**src/rtl/pipeline_ctrl_pkg.sv**
```systemverilog
// Shared types and encodings for the MIPS pipeline hazard/sequencing controller.
package pipeline_ctrl_pkg;

  typedef enum logic {
    RUN     = 1'b0,
    MD_WAIT = 1'b1
  } state_e;

  localparam logic [1:0] PCSRC_NONE   = 2'd0;
  localparam logic [1:0] PCSRC_BRANCH = 2'd1;
  localparam logic [1:0] PCSRC_JUMP   = 2'd2;
  localparam logic [1:0] PCSRC_JR     = 2'd3;

  localparam logic [4:0] REG_ZERO = 5'd0;

endpackage

```
**src/rtl/pipeline_ctrl_load_use.sv**
```systemverilog
// Combinational load-use hazard compare between the load in EX and the sources of the ID instruction.
// A load to $zero never creates a hazard.
module load_use_detect
  import pipeline_ctrl_pkg::*;
(
  input  logic       ex_mem_rden_i,
  input  logic [4:0] ex_rt_i,
  input  logic [4:0] id_rs_i,
  input  logic [4:0] id_rt_i,
  input  logic       id_uses_rt_i,
  output logic       load_use_o
);

  assign load_use_o = ex_mem_rden_i && (ex_rt_i != REG_ZERO) &&
                      ((ex_rt_i == id_rs_i) || (id_uses_rt_i && (ex_rt_i == id_rt_i)));

endmodule

```
**src/rtl/pipeline_ctrl.sv**
```systemverilog
// Hazard controller: load-use bubbles, redirect squashes, multiply/divide front-end hold
// with a watchdog, and a saturating stall-cycle counter. Hazard outputs are combinational.
module pipeline_ctrl
  import pipeline_ctrl_pkg::*;
#(
  parameter int MD_MAX_CYCLES = 40,
  parameter int STALL_CNT_W   = 16
) (
  input  logic                   clock,
  input  logic                   reset,
  input  logic [4:0]             ID_RS,
  input  logic [4:0]             ID_RT,
  input  logic                   ID_UsesRT,
  input  logic                   ID_MD,
  input  logic                   EX_MEM_RDEN,
  input  logic [4:0]             EX_RT,
  input  logic [1:0]             EX_PCSrc,
  input  logic                   MD_DONE,
  input  logic                   Stall_Clr,
  output logic                   PC_Write,
  output logic                   IF_ID_Write,
  output logic                   IF_ID_Flush,
  output logic                   ID_EX_Flush,
  output logic                   MD_Start,
  output logic                   MD_Busy,
  output logic                   MD_Error,
  output logic [STALL_CNT_W-1:0] Stall_Cycles
);

  localparam int WD_W = (MD_MAX_CYCLES > 2) ? $clog2(MD_MAX_CYCLES) : 1;
  localparam logic [WD_W-1:0] WD_LAST = WD_W'(MD_MAX_CYCLES - 1);

  state_e                 state_q, state_d;
  logic [WD_W-1:0]        wd_q, wd_d;
  logic                   busy_q, err_q, err_d;
  logic [STALL_CNT_W-1:0] stall_q;

  logic load_use, redirect;
  logic pc_w, ifid_w, ifid_fl, idex_fl, md_start;

  load_use_detect u_load_use (
    .ex_mem_rden_i (EX_MEM_RDEN),
    .ex_rt_i       (EX_RT),
    .id_rs_i       (ID_RS),
    .id_rt_i       (ID_RT),
    .id_uses_rt_i  (ID_UsesRT),
    .load_use_o    (load_use)
  );

  assign redirect = (EX_PCSrc != PCSRC_NONE);

  always_comb begin
    state_d  = state_q;
    wd_d     = wd_q;
    err_d    = 1'b0;
    pc_w     = 1'b1;
    ifid_w   = 1'b1;
    ifid_fl  = 1'b0;
    idex_fl  = 1'b0;
    md_start = 1'b0;
    unique case (state_q)
      RUN: begin
        if (redirect) begin
          ifid_fl = 1'b1;
          idex_fl = 1'b1;
        end else if (load_use) begin
          pc_w    = 1'b0;
          ifid_w  = 1'b0;
          idex_fl = 1'b1;
        end else if (ID_MD) begin
          md_start = 1'b1;
          state_d  = MD_WAIT;
          wd_d     = '0;
        end
      end
      MD_WAIT: begin
        if (MD_DONE) begin
          state_d = RUN;
          if (redirect) begin
            ifid_fl = 1'b1;
            idex_fl = 1'b1;
          end else if (load_use) begin
            pc_w    = 1'b0;
            ifid_w  = 1'b0;
            idex_fl = 1'b1;
          end
        end else begin
          wd_d = wd_q + 1'b1;
          // A redirect must still load the target PC even while the MD op is outstanding.
          if (redirect) begin
            ifid_fl = 1'b1;
            idex_fl = 1'b1;
          end else begin
            pc_w    = 1'b0;
            ifid_w  = 1'b0;
            idex_fl = 1'b1;
          end
          if (wd_q == WD_LAST) begin
            state_d = RUN;
            wd_d    = '0;
            err_d   = 1'b1;
          end
        end
      end
      default: state_d = RUN;
    endcase
  end

  always_ff @(posedge clock or negedge reset) begin
    if (!reset) begin
      state_q <= RUN;
      wd_q    <= '0;
      busy_q  <= 1'b0;
      err_q   <= 1'b0;
      stall_q <= '0;
    end else begin
      state_q <= state_d;
      wd_q    <= wd_d;
      busy_q  <= (state_d == MD_WAIT);
      err_q   <= err_d;
      if (Stall_Clr) begin
        stall_q <= '0;
      end else if (!pc_w && (stall_q != {STALL_CNT_W{1'b1}})) begin
        stall_q <= stall_q + 1'b1;
      end
    end
  end

  // Hold the front end and flush both pipeline registers for as long as reset is low.
  assign PC_Write     = reset & pc_w;
  assign IF_ID_Write  = reset & ifid_w;
  assign IF_ID_Flush  = ~reset | ifid_fl;
  assign ID_EX_Flush  = ~reset | idex_fl;
  assign MD_Start     = reset & md_start;
  assign MD_Busy      = busy_q;
  assign MD_Error     = err_q;
  assign Stall_Cycles = stall_q;

endmodule

```
**config.mk**
```make
export PLATFORM = ihp-sg13g2
export DESIGN_NAME = pipeline_ctrl
export DESIGN_NICKNAME = d
export VERILOG_FILES = /design/src/rtl/pipeline_ctrl_pkg.sv /design/src/rtl/pipeline_ctrl_load_use.sv /design/src/rtl/pipeline_ctrl.sv
export SDC_FILE = /design/constraint.sdc
export NUM_CORES = 1
export LEC_CHECK = 0
export BUFFER_PORTS_ARGS = -buffer_cell sg13g2_buf_1
export CAP_MARGIN = 20
export CORE_MARGIN = 20
export CORE_UTILIZATION = 54
export DETAILED_ROUTE_END_ITERATION = 12
export PLACE_DENSITY = 0.83
export SETUP_SLACK_MARGIN = 0.1
export SLEW_MARGIN = 20
export SYNTH_ARGS = -nofsm -noshare
export SYNTH_HDL_FRONTEND = slang
export SYNTH_HIERARCHICAL = 1
export SYNTH_SLANG_ARGS = --single-unit
```
**constraint.sdc**
```tcl
create_clock -name clock -period 2.3 [get_ports clock]
set_input_delay 0.115 -clock clock [delete_from_list [all_inputs] [get_ports clock]]
set_output_delay 0.115 -clock clock [all_outputs]
set_load 0.01 [all_outputs]
```
Word-level counts from Yosys, hierarchy flattened:

Index checks and enable logic that the tools add are counted.
Widths: inputs -> output; s select.

* output and inout port bits: 23
* word-level logic and storage cells: 57
* bits in registers: 24

* reductions and logical operators: 10
* equal/unequal tests: 8
* bitwise operators: 6
* $add $sub $neg: 2
* multiplexer cells: 27

Operator list (count)
* $mux 16: 2
* $mux 6: 5
* $add 16x1->16 const B: 1
* $mux 1: 16
* $ne 16x16->1 const B: 1
* $pmux 6 s2: 1
* $eq 5x5->1: 2
* $ne 2x2->1 const B: 4
* $add 6x1->6 const B: 1
* $eq 6x6->1 const B: 1
* $pmux 1 s2: 3
* $reduce_bool 5->1: 1
* $logic_and 1x1->1: 4
* $reduce_and 4->1: 1
* $reduce_bool 2->1: 2
* $and 1x1->1: 2
* $not 1->1: 2
* $or 1x1->1: 2
* $logic_not 1->1: 1
* $logic_or 1x1->1: 1

Logic depth before layout (Yosys ltp):

Gate-level depths: netlist of run 1.

* depth after elaboration: 12
* mapped depth: 10
* depth with buffers taken out: 9

Modules after synthesis:

The synthesis of run 1 kept the hierarchy.

Modules (own cells, without submodules)
* pipeline_ctrl: times used 1, cells an instance 143, seq. area each 1175.7 um^2, area an instance 2326.0 um^2
* load_use_detect: times used 1, cells an instance 17, seq. area each 0.0 um^2, area an instance 226.8 um^2

Least setup slack after synthesis of run 1:

OpenSTA, ideal clock, no wires.

* path type: input to register
* start point: input EX_RT[4]
* end point: register stall_q[5], in the netlist Stall_Cycles[5]
* buffers on the path: 1
* required time: 2.175 ns
* arrival time: 1.169 ns
* cell stages on the path: 10
* path slack: 1.006 ns
* path through: xor2_1 > nor4_2 > nand3_1 > a21oi_1 > inv_1 > a21oi_1 > and2_1 > buf_2 > and4_1 > nor3_2

* longest elaborated chain between the ends: 11
* elaborated cells between the ends (all ways): 14

RTL lines
* start, declared: RTL line pipeline_ctrl.sv:16 `input logic [4:0] EX_RT,`
* $eq 5x5->1: RTL line pipeline_ctrl_load_use.sv:15 `((ex_rt_i == id_rs_i) || (id_uses_rt_i && (ex_rt_i == id_rt_i)));`
* $logic_and 1x1->1: RTL line pipeline_ctrl_load_use.sv:15
* $logic_or 1x1->1: RTL line pipeline_ctrl_load_use.sv:15
* $logic_and 1x1->1 (*): RTL line pipeline_ctrl_load_use.sv:14 `assign load_use_o = ex_mem_rden_i && (ex_rt_i != REG_ZERO) &&`
* via load_use: RTL line pipeline_ctrl.sv:38 `logic load_use, redirect;`
* $mux 1 (*): RTL line pipeline_ctrl.sv:66, pipeline_ctrl.sv:82
* $mux 1 (*): RTL line pipeline_ctrl.sv:63, pipeline_ctrl.sv:79
* $mux 1: RTL line pipeline_ctrl.sv:77 `if (MD_DONE) begin`
* $pmux 1 s2 (*): RTL line pipeline_ctrl.sv:61 `unique case (state_q)`
* $logic_not 1->1 (*): RTL line pipeline_ctrl.sv:123 `end else if (!pc_w && (stall_q != {STALL_CNT_W{1'b1}})) begin`
* $logic_and 1x1->1 (*): RTL line pipeline_ctrl.sv:123
* $reduce_bool 2->1 (no source line) (*)
* end signal, assigned: RTL line pipeline_ctrl.sv:124 `stall_q <= stall_q + 1'b1;`
* end, declared: RTL line pipeline_ctrl.sv:36 `logic [STALL_CNT_W-1:0] stall_q;`

The timed path passes the listed nets; every way through them passes the cells marked *.
A chain may end at the register's enable or synchronous reset.

Final worst setup path of run 1:

* start point: input EX_RT[2]
* end point: output IF_ID_Write

* longest elaborated chain between the ends: 9
* elaborated cells between the ends (all ways): 12

RTL lines
* $eq 5x5->1: RTL line pipeline_ctrl_load_use.sv:15
* $logic_and 1x1->1: RTL line pipeline_ctrl_load_use.sv:15
* $logic_or 1x1->1: RTL line pipeline_ctrl_load_use.sv:15
* $logic_and 1x1->1 (*): RTL line pipeline_ctrl_load_use.sv:14
* via load_use: RTL line pipeline_ctrl.sv:38
* $mux 1 (*): RTL line pipeline_ctrl.sv:66, pipeline_ctrl.sv:82
* $mux 1 (*): RTL line pipeline_ctrl.sv:63, pipeline_ctrl.sv:79
* $mux 1: RTL line pipeline_ctrl.sv:77
* $pmux 1 s2 (*): RTL line pipeline_ctrl.sv:61
* $and 1x1->1 (*): RTL line pipeline_ctrl.sv:131 `assign IF_ID_Write = reset & ifid_w;`
* end, declared: RTL line pipeline_ctrl.sv:21 `output logic IF_ID_Write,`

Marked as above.

==> results of run 1 <==
[cells in the mapped netlist]
| cell type | count | share of area |
|---|---|---|
| o21ai_1 | 15 | 0.053 |
| nand2b_1 | 3 | 0.011 |
| nor2b_2 | 1 | 0.0050 |
| nor3_1 | 12 | 0.043 |
| and4_1 | 2 | 0.011 |
| a21oi_1 | 11 | 0.039 |
| nand3b_1 | 1 | 0.0050 |
| nor2_1 | 14 | 0.040 |
| nor4_1 | 3 | 0.013 |
| or4_1 | 2 | 0.011 |
| buf_1 | 2 | 0.0057 |
| buf_4 | 1 | 0.0057 |
| nor2_2 | 1 | 0.0043 |
| xor2_1 | 8 | 0.045 |
| mux2_1 | 1 | 0.0071 |
| and3_1 | 4 | 0.020 |
| dfrbpq_1 | 24 | 0.46 |
| nand2_1 | 12 | 0.034 |
| nand2b_2 | 2 | 0.011 |
| xnor2_1 | 6 | 0.034 |
| nor3_2 | 1 | 0.0064 |
| nand3_1 | 10 | 0.036 |
| and4_2 | 3 | 0.019 |
| or2_1 | 3 | 0.011 |
| nor2b_1 | 4 | 0.014 |
| a22oi_1 | 1 | 0.0042 |
| a221oi_1 | 1 | 0.0057 |
| inv_1 | 6 | 0.013 |
| and2_1 | 2 | 0.0071 |
| nand4_1 | 1 | 0.0043 |
| buf_2 | 1 | 0.0036 |
| nor4_2 | 2 | 0.017 |
[final cells by class]
cell class | instances | area (µm²) | share of cell area
Timing Repair Buffer | 51 | 370 | 0.126
Multi-Input combinational cell | 126 | 1310 | 0.446
Inverter | 6 | 32.7 | 0.0111
Sequential cell | 24 | 1180 | 0.401
Clock buffer | 5 | 45.4 | 0.0155
[metrics by stage]
stage,setup WS [ns],power (W)
6_report,0.899,0.000782
5_1_grt,0.771,0.000804
4_1_cts,0.906,0.000784
3_5_place_dp,0.741,0.000662
3_3_place_gp,0.785,0.000659
2_1_floorplan,1.01,0.000633
[state kept, by name, indices dropped and copies added (netlist names)]
name and cells:
wd_q 6, MD_Error 1, Stall_Cycles 16, MD_Busy 1
[power by group through the flow]
stage	clock network, W	registers (W)	logic (W)
6_report	0.000130	0.000592	0.0000596
5_1_grt	0.000144	0.000593	0.0000669
4_1_cts	0.000133	0.000592	0.0000594
3_5_place_dp	0	0.000603	0.0000598
3_3_place_gp	0	0.000602	0.0000566
2_1_floorplan	0	0.000602	0.0000316
[how the worst min path moves through the flow]
stage                     cells past startpoint              end      start  slack, ns
after CTS                                     2  Stall_Cycles[5]  Stall_Clr       0.13
after floorplan                               0          MD_Busy      reset       0.21
after detailed placement                      1          wd_q[2]    wd_q[2]       0.30
after global placement                        1          wd_q[2]    wd_q[2]       0.29
after global routing                          2  Stall_Cycles[5]  Stall_Clr       0.13
final                                         2  Stall_Cycles[5]  Stall_Clr       0.13
[layer usage]
layer   wire (µm)  global-route usage  up-vias
Metal5          5                   0        -
Metal4        160                   0        2
Metal3       2600               0.108       39
Metal2       2500               0.151      626
Metal1          -                   -      687
[cell families after synthesis]
kind of cell | Yosys count | share of synthesized area
AO/OA/AOI/OAI | 28 | 0.102
XOR/XNOR | 14 | 0.0796
buffers and inverters | 10 | 0.0277
flip-flops | 24 | 0.461
multiplexers | 1 | 0.00711
AND/OR/NAND/NOR | 83 | 0.323
==> flow_summary.json, run 1 <==
{
  "drv_fanout": 0,
  "synth_area_um2": 2550,
  "leakagePower_nw": 103,
  "finalCriticalPeriod_ns": 1.40,
  "critPathKind": "input pin to output port",
  "cts_tree": "done",
  "p_int_w": 0.000651,
  "cp_max_fo": 8,
  "drtIter0Drc": 73,
  "cp_num_cells": 7,
  "io_pins": 47,
  "die_area_um2": 11800,
  "drt_wl_total_um": 5270,
  "grt_max_degree": 9,
  "placed_area_um2": 2880,
  "post_cts_resized": 0,
  "net-switching-power_w": 0.000130,
  "combPwrFrac": 0.076,
  "r2r_setup_slack_ns": 1.07,
  "vias": 1354,
  "dpl.cell_count": 207,
  "startpoint_type": "input pin",
  "cp-startpoint": "EX_RT[2]",
  "syn_to_final_growth_pct": 14.8,
  "ys_warn_count": 4,
  "cts_hold_buf": 0,
  "wl_per_cell_um": 24.9,
  "grt_pass1_vias": 1348,
  "p_clk_frac": 0.166,
  "final_cells": 212,
  "drive_above_1_share": 0.0708,
  "initial_utilization": 0.583,
  "syn_area_per_cell_um2": 16.0,
  "rsz0062_at_grt": "false",
  "crit_arrival_ns": 1.29,
  "outcome": "finished clean",
  "core_um2": 4380,
  "design_area_um2": 2930,
  "hold_viol": 0,
  "post-route-util": 0.669,
  "cp-endpoint": "IF_ID_Write",
  "tns_ns": 0,
  "setup-violations-final": 0,
  "reg2reg_depth": 5,
  "via_per_inst": 6.39,
  "grt_antenna_before_repair": 0,
  "max-cap-violations": 0,
  "cts_setup_buffers": 0,
  "drt_first_pass_iters": 4,
  "p_per_area_nw_per_um2": 267,
  "antenna_cells": 0,
  "timing.hold.ws_ns": 0.133,
  "synth_cell_types": 32,
  "htreeDepth": 2,
  "nets": 238,
  "drc": 0,
  "end_kind": "output port",
  "slew_viol_final": 0,
  "fmax_ghz": 0.714,
  "peakVddDrop_mv": 1.03,
  "cp_top_family": "compound AO/OA/AOI/OAI gates",
  "tap_cells": 0,
  "final.fill_count": 217,
  "cts_buffers": 5,
  "worstReg2RegStart": "MD_Busy",
  "grt_overflow_total": 0,
  "path_cells": "buf_1, or4_1, o21ai_1, a21oi_1, o21ai_1, and2_1, buf_1",
  "clock-sinks": 24,
  "final_cell_mix": "buf_1, dfrbpq_1, o21ai_1",
  "detail-route-antenna-nets": 0,
  "clock_latency_ns": 0.21,
  "gp_congestion": 0.591,
  "slew_headroom": 0.832,
  "crit_buf_inv": 2,
  "clock_path_buffers": 2,
  "place_hpwl_um": 4280,
  "rows": 17,
  "tightest_slew_ns": 0.422,
  "grt_pass1_wl_um": 8420,
  "cp_slowest_cell": "o21ai_1",
  "dieWidth_um": 109,
  "syn_nets": 184,
  "required_ns": 2.18,
  "port_buffers": 46,
  "seq_power_share": 0.757,
  "track_usage": 0.0636,
  "critPathMaxStageDelay_ns": 0.38,
  "path_clk_slew_ns": 0.06,
  "timing.final.crit_share": 0.609,
  "r2r-end": "Stall_Cycles[7]",
  "die_h_um": 109,
  "netSwitchingFraction": 0.167,
  "syn_inst": 160,
  "final_common_cell": "buf_1",
  "clock_skew_ns": 0.0115,
  "cts_root_buf": "buf_2",
  "min_path_type": "input pin to register",
  "ys_seq_elements": 24,
  "seq_area_frac_synth": 0.461
}
Note: power is estimated with default switching activity, not from simulation.
==> run 2: changes to the inputs <==
- ABC_AREA: unset -> 1
- CORE_UTILIZATION: 54 -> 48
- PLACE_DENSITY: 0.83 -> 0.77
- clock period: 2.3 -> 1.16 ns (I/O delays scaled with it)
==> run 2 against run 1 <==
- critical path type is now register to register
- the flow now finishes with violations (negative setup slack)
- clock power grew to 2.9 times the previous value
- core utilization is 1.8 points higher
- register-to-register slack worse by 1.4 ns
- cell area is 27% higher
- count of clock-buffer cells in the layout is 3 higher
- total power is 130% higher
- via count is 24% higher
==> flow_summary.json, run 2 <==
{
  "dr_wl_metal3_um": 2580,
  "die_area_um2": 13400,
  "place_hpwl_um": 4900,
  "vias": 1674,
  "drt_wl_total_um": 6290,
  "rows": 19,
  "drc": 0,
  "via_per_inst": 5.20,
  "hold_viol": 0,
  "synth_comb_area_leader": "simple AND/OR/NAND/NOR gates",
  "syn_area_per_cell_um2": 12.8,
  "design_area_um2": 3720,
  "p_per_area_nw_per_um2": 490,
  "busiest_layer": "Metal2",
  "drive_above_1_share": 0.165,
  "power.total_w": 0.00182,
  "final.fill_count": 292,
  "max-cap-violations": 0,
  "wl_metal4_um": 130,
  "detail-route-antenna-nets": 0,
  "cts_buffers": 5,
  "crit_arrival_ns": 1.57,
  "synthXorXnorAreaFrac": 0.0422,
  "worst_slack_ns": -0.339,
  "synth_area_um2": 2750,
  "r2r_setup_slack_ns": -0.34,
  "seq_area_frac_synth": 0.427,
  "cts_tree": "done",
  "min_path_type": "input pin to register",
  "track_usage": 0.0643,
  "slew_viol_final": 0,
  "grt_pass1_wl_um": 9830,
  "port_buffers": 46,
  "initial_utilization": 0.509,
  "synth.area.top_cells": "dfrbpq_1, nand2_1, nor2_1",
  "metal4_usage": 0,
  "wl_metal2_um": 3580,
  "largest_register_ffs": 16,
  "muxShareOfSynthArea": 0,
  "dieWidth_um": 116,
  "end_kind": "register",
  "cts_hold_buf": 0,
  "synth_top_cell_area_share": 0.427,
  "synth.most_common_cell": "nand2_1",
  "gp_congestion": 0.574,
  "syn_inst": 216,
  "rsz0062_at_grt": "true",
  "synth_ff_type": "dfrbpq_1",
  "drt_first_pass_iters": 4,
  "wl_per_cell_um": 19.5,
  "required_ns": 1.24,
  "path_clk_slew_ns": 0.05,
  "critPathKind": "register to register",
  "grt_antenna_before_repair": 0,
  "clock_path_buffers": 2,
  "violations": "negative setup slack",
  "ys_seq_elements": 24,
  "cp_max_fo": 7,
  "drtIter0Drc": 55,
  "synth_compound_area_frac": 0.0415,
  "timing.final.crit_share": 1.29,
  "die_h_um": 116,
  "finalCriticalPeriod_ns": 1.50,
  "tns_ns": -5.05,
  "antenna_cells": 0,
  "grt_pass1_vias": 1656,
  "syn_to_final_growth_pct": 34.9,
  "core_um2": 5410,
  "use_metal2": 0.176,
  "peakVddDrop_mv": 7.83,
  "tap_cells": 0,
  "placed_area_um2": 3360,
  "syn_nets": 240,
  "yosys-top-cells-count": "nand2_1, nor2_1, inv_1, dfrbpq_1, nand3_1",
  "slew_headroom": 0.908,
  "fmax_ghz": 0.667,
  "io_pins": 47,
  "outcome": "finished with violations",
  "final_cell_mix": "buf_1, nand2_1, nor2_1",
  "final_common_cell": "buf_1",
  "ys_warn_count": 4,
  "clock_skew_ns": 0.00817,
  "clock_latency_ns": 0.20,
  "synth_cell_types": 21,
  "htreeDepth": 2,
  "setup-violations-final": 16,
  "clock-sinks": 24,
  "synth_top_area_cell": "dfrbpq_1",
  "synthSimpleGateAreaFrac": 0.406,
  "nets": 345,
  "cts_root_buf": "buf_4",
  "drv_fanout": 0,
  "tightest_slew_ns": 0.229,
  "grt_max_degree": 9,
  "startpoint_type": "register",
  "grt_overflow_total": 0,
  "grt_use_metal3": 0.0923,
  "leakagePower_nw": 121
}
## run 2: stage by stage
step | hold slack [ns] | instances | setup WS, ns | utilization
2_1_floorplan | 0.155 | 216 | -0.428 | -
3_3_place_gp | 0.289 | 297 | -0.217 | 0.621
3_5_place_dp | 0.296 | 297 | -0.306 | 0.621
4_1_cts | 0.0819 | 312 | -0.307 | 0.655
5_1_grt | 0.116 | 322 | -0.465 | 0.687
6_report | 0.122 | 322 | -0.339 | 0.687
## run 2: final timing paths
path                                      start               end  depth (start not counted)
worst max-delay path            Stall_Cycles[3]   Stall_Cycles[1]                         12
worst min-delay path                  Stall_Clr   Stall_Cycles[3]                          4
min in group asynchronous                 reset   Stall_Cycles[7]                          1
max in group asynchronous                 reset  Stall_Cycles[10]                          2
worst max register to register  Stall_Cycles[3]   Stall_Cycles[1]                         12
worst min register to register          wd_q[4]           wd_q[4]                          2
## run 2: power breakdown
group,internal (W),switching [W],total (W)
registers,0.00120,0.0000225,0.00123
logic,0.0000919,0.000128,0.000220
clock network,0.000188,0.000184,0.000373
## run 2: worst max-delay path, stage by stage (launching register included)
cell      delay, ns
dfrbpq_1       0.19
inv_1          0.04
nor3_2         0.09
nand4_1        0.16
nor3_2         0.11
nand4_1        0.16
nor3_2         0.12
nand3_1        0.15
nand2_2        0.08
nand2_2        0.07
buf_4          0.11
nand2_1        0.04
nand2_1        0.04
## run 2: cell type report
class,count,area (µm²),share of cell area
inverter,32,185,0.0498
timing repair buffer,104,838,0.226
clock buffer,8,94.3,0.0254
sequential,24,1180,0.318
multi-input combinational,154,1420,0.381
## run 2: timing repair
item                                    CTS  global route
pin swaps                                 1             8
setup buffers                             7            10
gates resized for setup                   9            25
endpoints found under the setup margin   18            24
## run 2: cells by family (layout without fill, tap and decap cells)
logic type	after synthesis	count (layout)
buffers and inverters	38	144
DFF	24	24
xor gates and xnor gates	8	8
AOI/OAI and AO/OA	12	12
and+or+nand+nor	134	134
## run 2: metal layers
layer,vias up,share of wire
Metal1,917,-
Metal4,0,0.021
Metal2,729,0.57
Metal3,28,0.41
Metal5,-,0
==> run 3: changes to the inputs <==
- ABC_AREA: 1 -> 0
- CORE_UTILIZATION: 48 -> 47
==> run 3 against run 2 <==
- the flow now finishes without violations
- clock power fell by 8.8%
- wire length fell by 0.22%
- sequential share of layout area rose by 2.3 points
- register-to-register slack improved by 0.43 ns
- cell count fell by 22%
- largest cell class unchanged
- highest routed layer unchanged
==> flow_summary.json, run 3 (synthesis results as in run 1) <==
{
  "outcome": "finished clean",
  "grt_max_degree": 9,
  "drc": 0,
  "combPwrFrac": 0.089,
  "rows": 18,
  "slew_viol_final": 0,
  "clock-sinks": 24,
  "setup-violations-final": 0,
  "path_cells": "buf_2, xor2_1, nor4_2, nand3_1, a21oi_2, o21ai_1, buf_2, or4_1, a221oi_1",
  "nets": 278,
  "max-cap-violations": 0,
  "leakagePower_nw": 113,
  "clock_path_buffers": 2,
  "drv_fanout": 0,
  "final.fill_count": 250,
  "hold_viol": 0,
  "pre_cts_ws_ns": -0.171,
  "slew_headroom": 0.924,
  "htreeDepth": 2,
  "io_pins": 47,
  "timing.final.crit_share": 0.943,
  "rsz0062_at_grt": "true",
  "path_clk_slew_ns": 0.05,
  "grt_pass1_vias": 1477,
  "initial_utilization": 0.511,
  "gp_congestion": 0.561,
  "clock_skew_ns": 0.00862,
  "die_area_um2": 12900,
  "drive_above_1_share": 0.238,
  "cts_buffers": 5,
  "syn_to_final_growth_pct": 36.5,
  "grt_overflow_total": 0,
  "min_path_type": "input pin to register",
  "timing.hold.ws_ns": 0.138,
  "detail-route-antenna-nets": 0,
  "wl_per_cell_um": 24.9,
  "startpoint_type": "input pin",
  "place_hpwl_um": 4720,
  "use_metal2": 0.182,
  "post-route-util": 0.697,
  "core_um2": 5000,
  "grt_antenna_before_repair": 0,
  "vias": 1502,
  "antenna_cells": 0,
  "finalCriticalPeriod_ns": 1.09,
  "cp_top_family": "simple AND/OR/NAND/NOR gates",
  "die_h_um": 114,
  "p_per_area_nw_per_um2": 480,
  "p_clk_frac": 0.203,
  "dieWidth_um": 114,
  "seq_power_share": 0.707,
  "worst_slack_ns": 0.0657,
  "via_per_inst": 5.96,
  "metal4_usage": 0,
  "drtIter0Drc": 97,
  "final_common_cell": "buf_1",
  "track_usage": 0.0675,
  "cts_tree": "done",
  "port_buffers": 46,
  "crit_arrival_ns": 1.14,
  "cts_root_buf": "buf_4",
  "peakVddDrop_mv": 2.73,
  "largest_register_ffs": 16,
  "busiest_layer": "Metal2",
  "final_cell_mix": "buf_1, dfrbpq_1, o21ai_1, buf_2, nor2_1",
  "tightest_slew_ns": 0.190,
  "tns_ns": 0,
  "timing.critical_path.mode_cell": "buf_2",
  "grt_use_metal3": 0.0986,
  "drt_wl_total_um": 6280,
  "p_int_w": 0.00140,
  "end_kind": "register",
  "clock_latency_ns": 0.20,
  "crit_buf_inv": 2,
  "fmax_ghz": 0.914,
  "critPathKind": "input pin to register",
  "cp_max_fo": 3,
  "cts_hold_buf": 0,
  "required_ns": 1.21,
  "drt_first_pass_iters": 4,
  "tap_cells": 0,
  "grt_pass1_wl_um": 9450,
  "cp_slowest_cell": "or4_1",
  "net-switching-power_w": 0.000278,
  "netSwitchingFraction": 0.166,
  "critPathMaxStageDelay_ns": 0.18
}
-- run 3: stage by stage --
| step | power [W] | std cells | instance area, µm² |
|---|---|---|---|
| global route | 0.00173 | 252 | 3480 |
| finish | 0.00167 | 252 | 3480 |
| global placement | 0.00132 | 229 | 3090 |
| CTS | 0.00167 | 241 | 3320 |
| floorplan | 0.00126 | 160 | 2590 |
| detailed placement | 0.00133 | 229 | 3090 |
-- run 3: worst register-to-register path, stage delays in order, from the launching register on --
cell and delay (ns):
dfrbpq_1 0.22, and4_2 0.20, nand2b_2 0.09, buf_4 0.11
nor4_2 0.16, xnor2_1 0.12, nor2_1 0.05
-- run 3: area by class of cell --
class | instances | area, µm² | share of cell area
Clock buffer | 5 | 72.6 | 0.0208
Inverter | 6 | 38.1 | 0.0109
Multi-Input combinational cell | 126 | 1380 | 0.397
Sequential cell | 24 | 1190 | 0.342
Timing Repair Buffer | 91 | 798 | 0.229
-- run 3: repair_timing --
| item | CTS | global route |
|---|---|---|
| resized for setup | 15 | 23 |
| pin swaps | 8 | 21 |
| endpoints found under the hold margin | 0 | 0 |
| setup buffers | 7 | 11 |
| setup endpoints to repair | 16 | 18 |
-- run 3: power by group through the flow --
| stage | clock network [W] | logic [W] | registers [W] |
|---|---|---|---|
| after floorplan | 0 | 0.0000640 | 0.00119 |
| after global placement | 0 | 0.000121 | 0.00119 |
| after CTS | 0.000344 | 0.000143 | 0.00118 |
| final | 0.000340 | 0.000149 | 0.00118 |
| after detailed placement | 0 | 0.000128 | 0.00120 |
| after global routing | 0.000383 | 0.000163 | 0.00119 |
-- run 3: worst paths after layout --
kind | start | endpoint | slack, ns | depth (start not counted)
setup reg to reg | Stall_Cycles[1] | Stall_Cycles[12] | 0.09 | 6
hold / removal | Stall_Clr | Stall_Cycles[5] | 0.14 | 2
max in group asynchronous | reset | Stall_Cycles[12] | 0.65 | 3
setup / recovery | EX_RT[0] | Stall_Cycles[14] | 0.07 | 9
min in group asynchronous | reset | MD_Busy | 0.16 | 1
hold reg to reg | Stall_Cycles[1] | Stall_Cycles[1] | 0.32 | 2
-- run 3: metal layers --
metal	up-vias	wire (µm)
Metal1	769	-
Metal5	-	0
Metal2	691	3520
Metal4	0	216
Metal3	42	2540
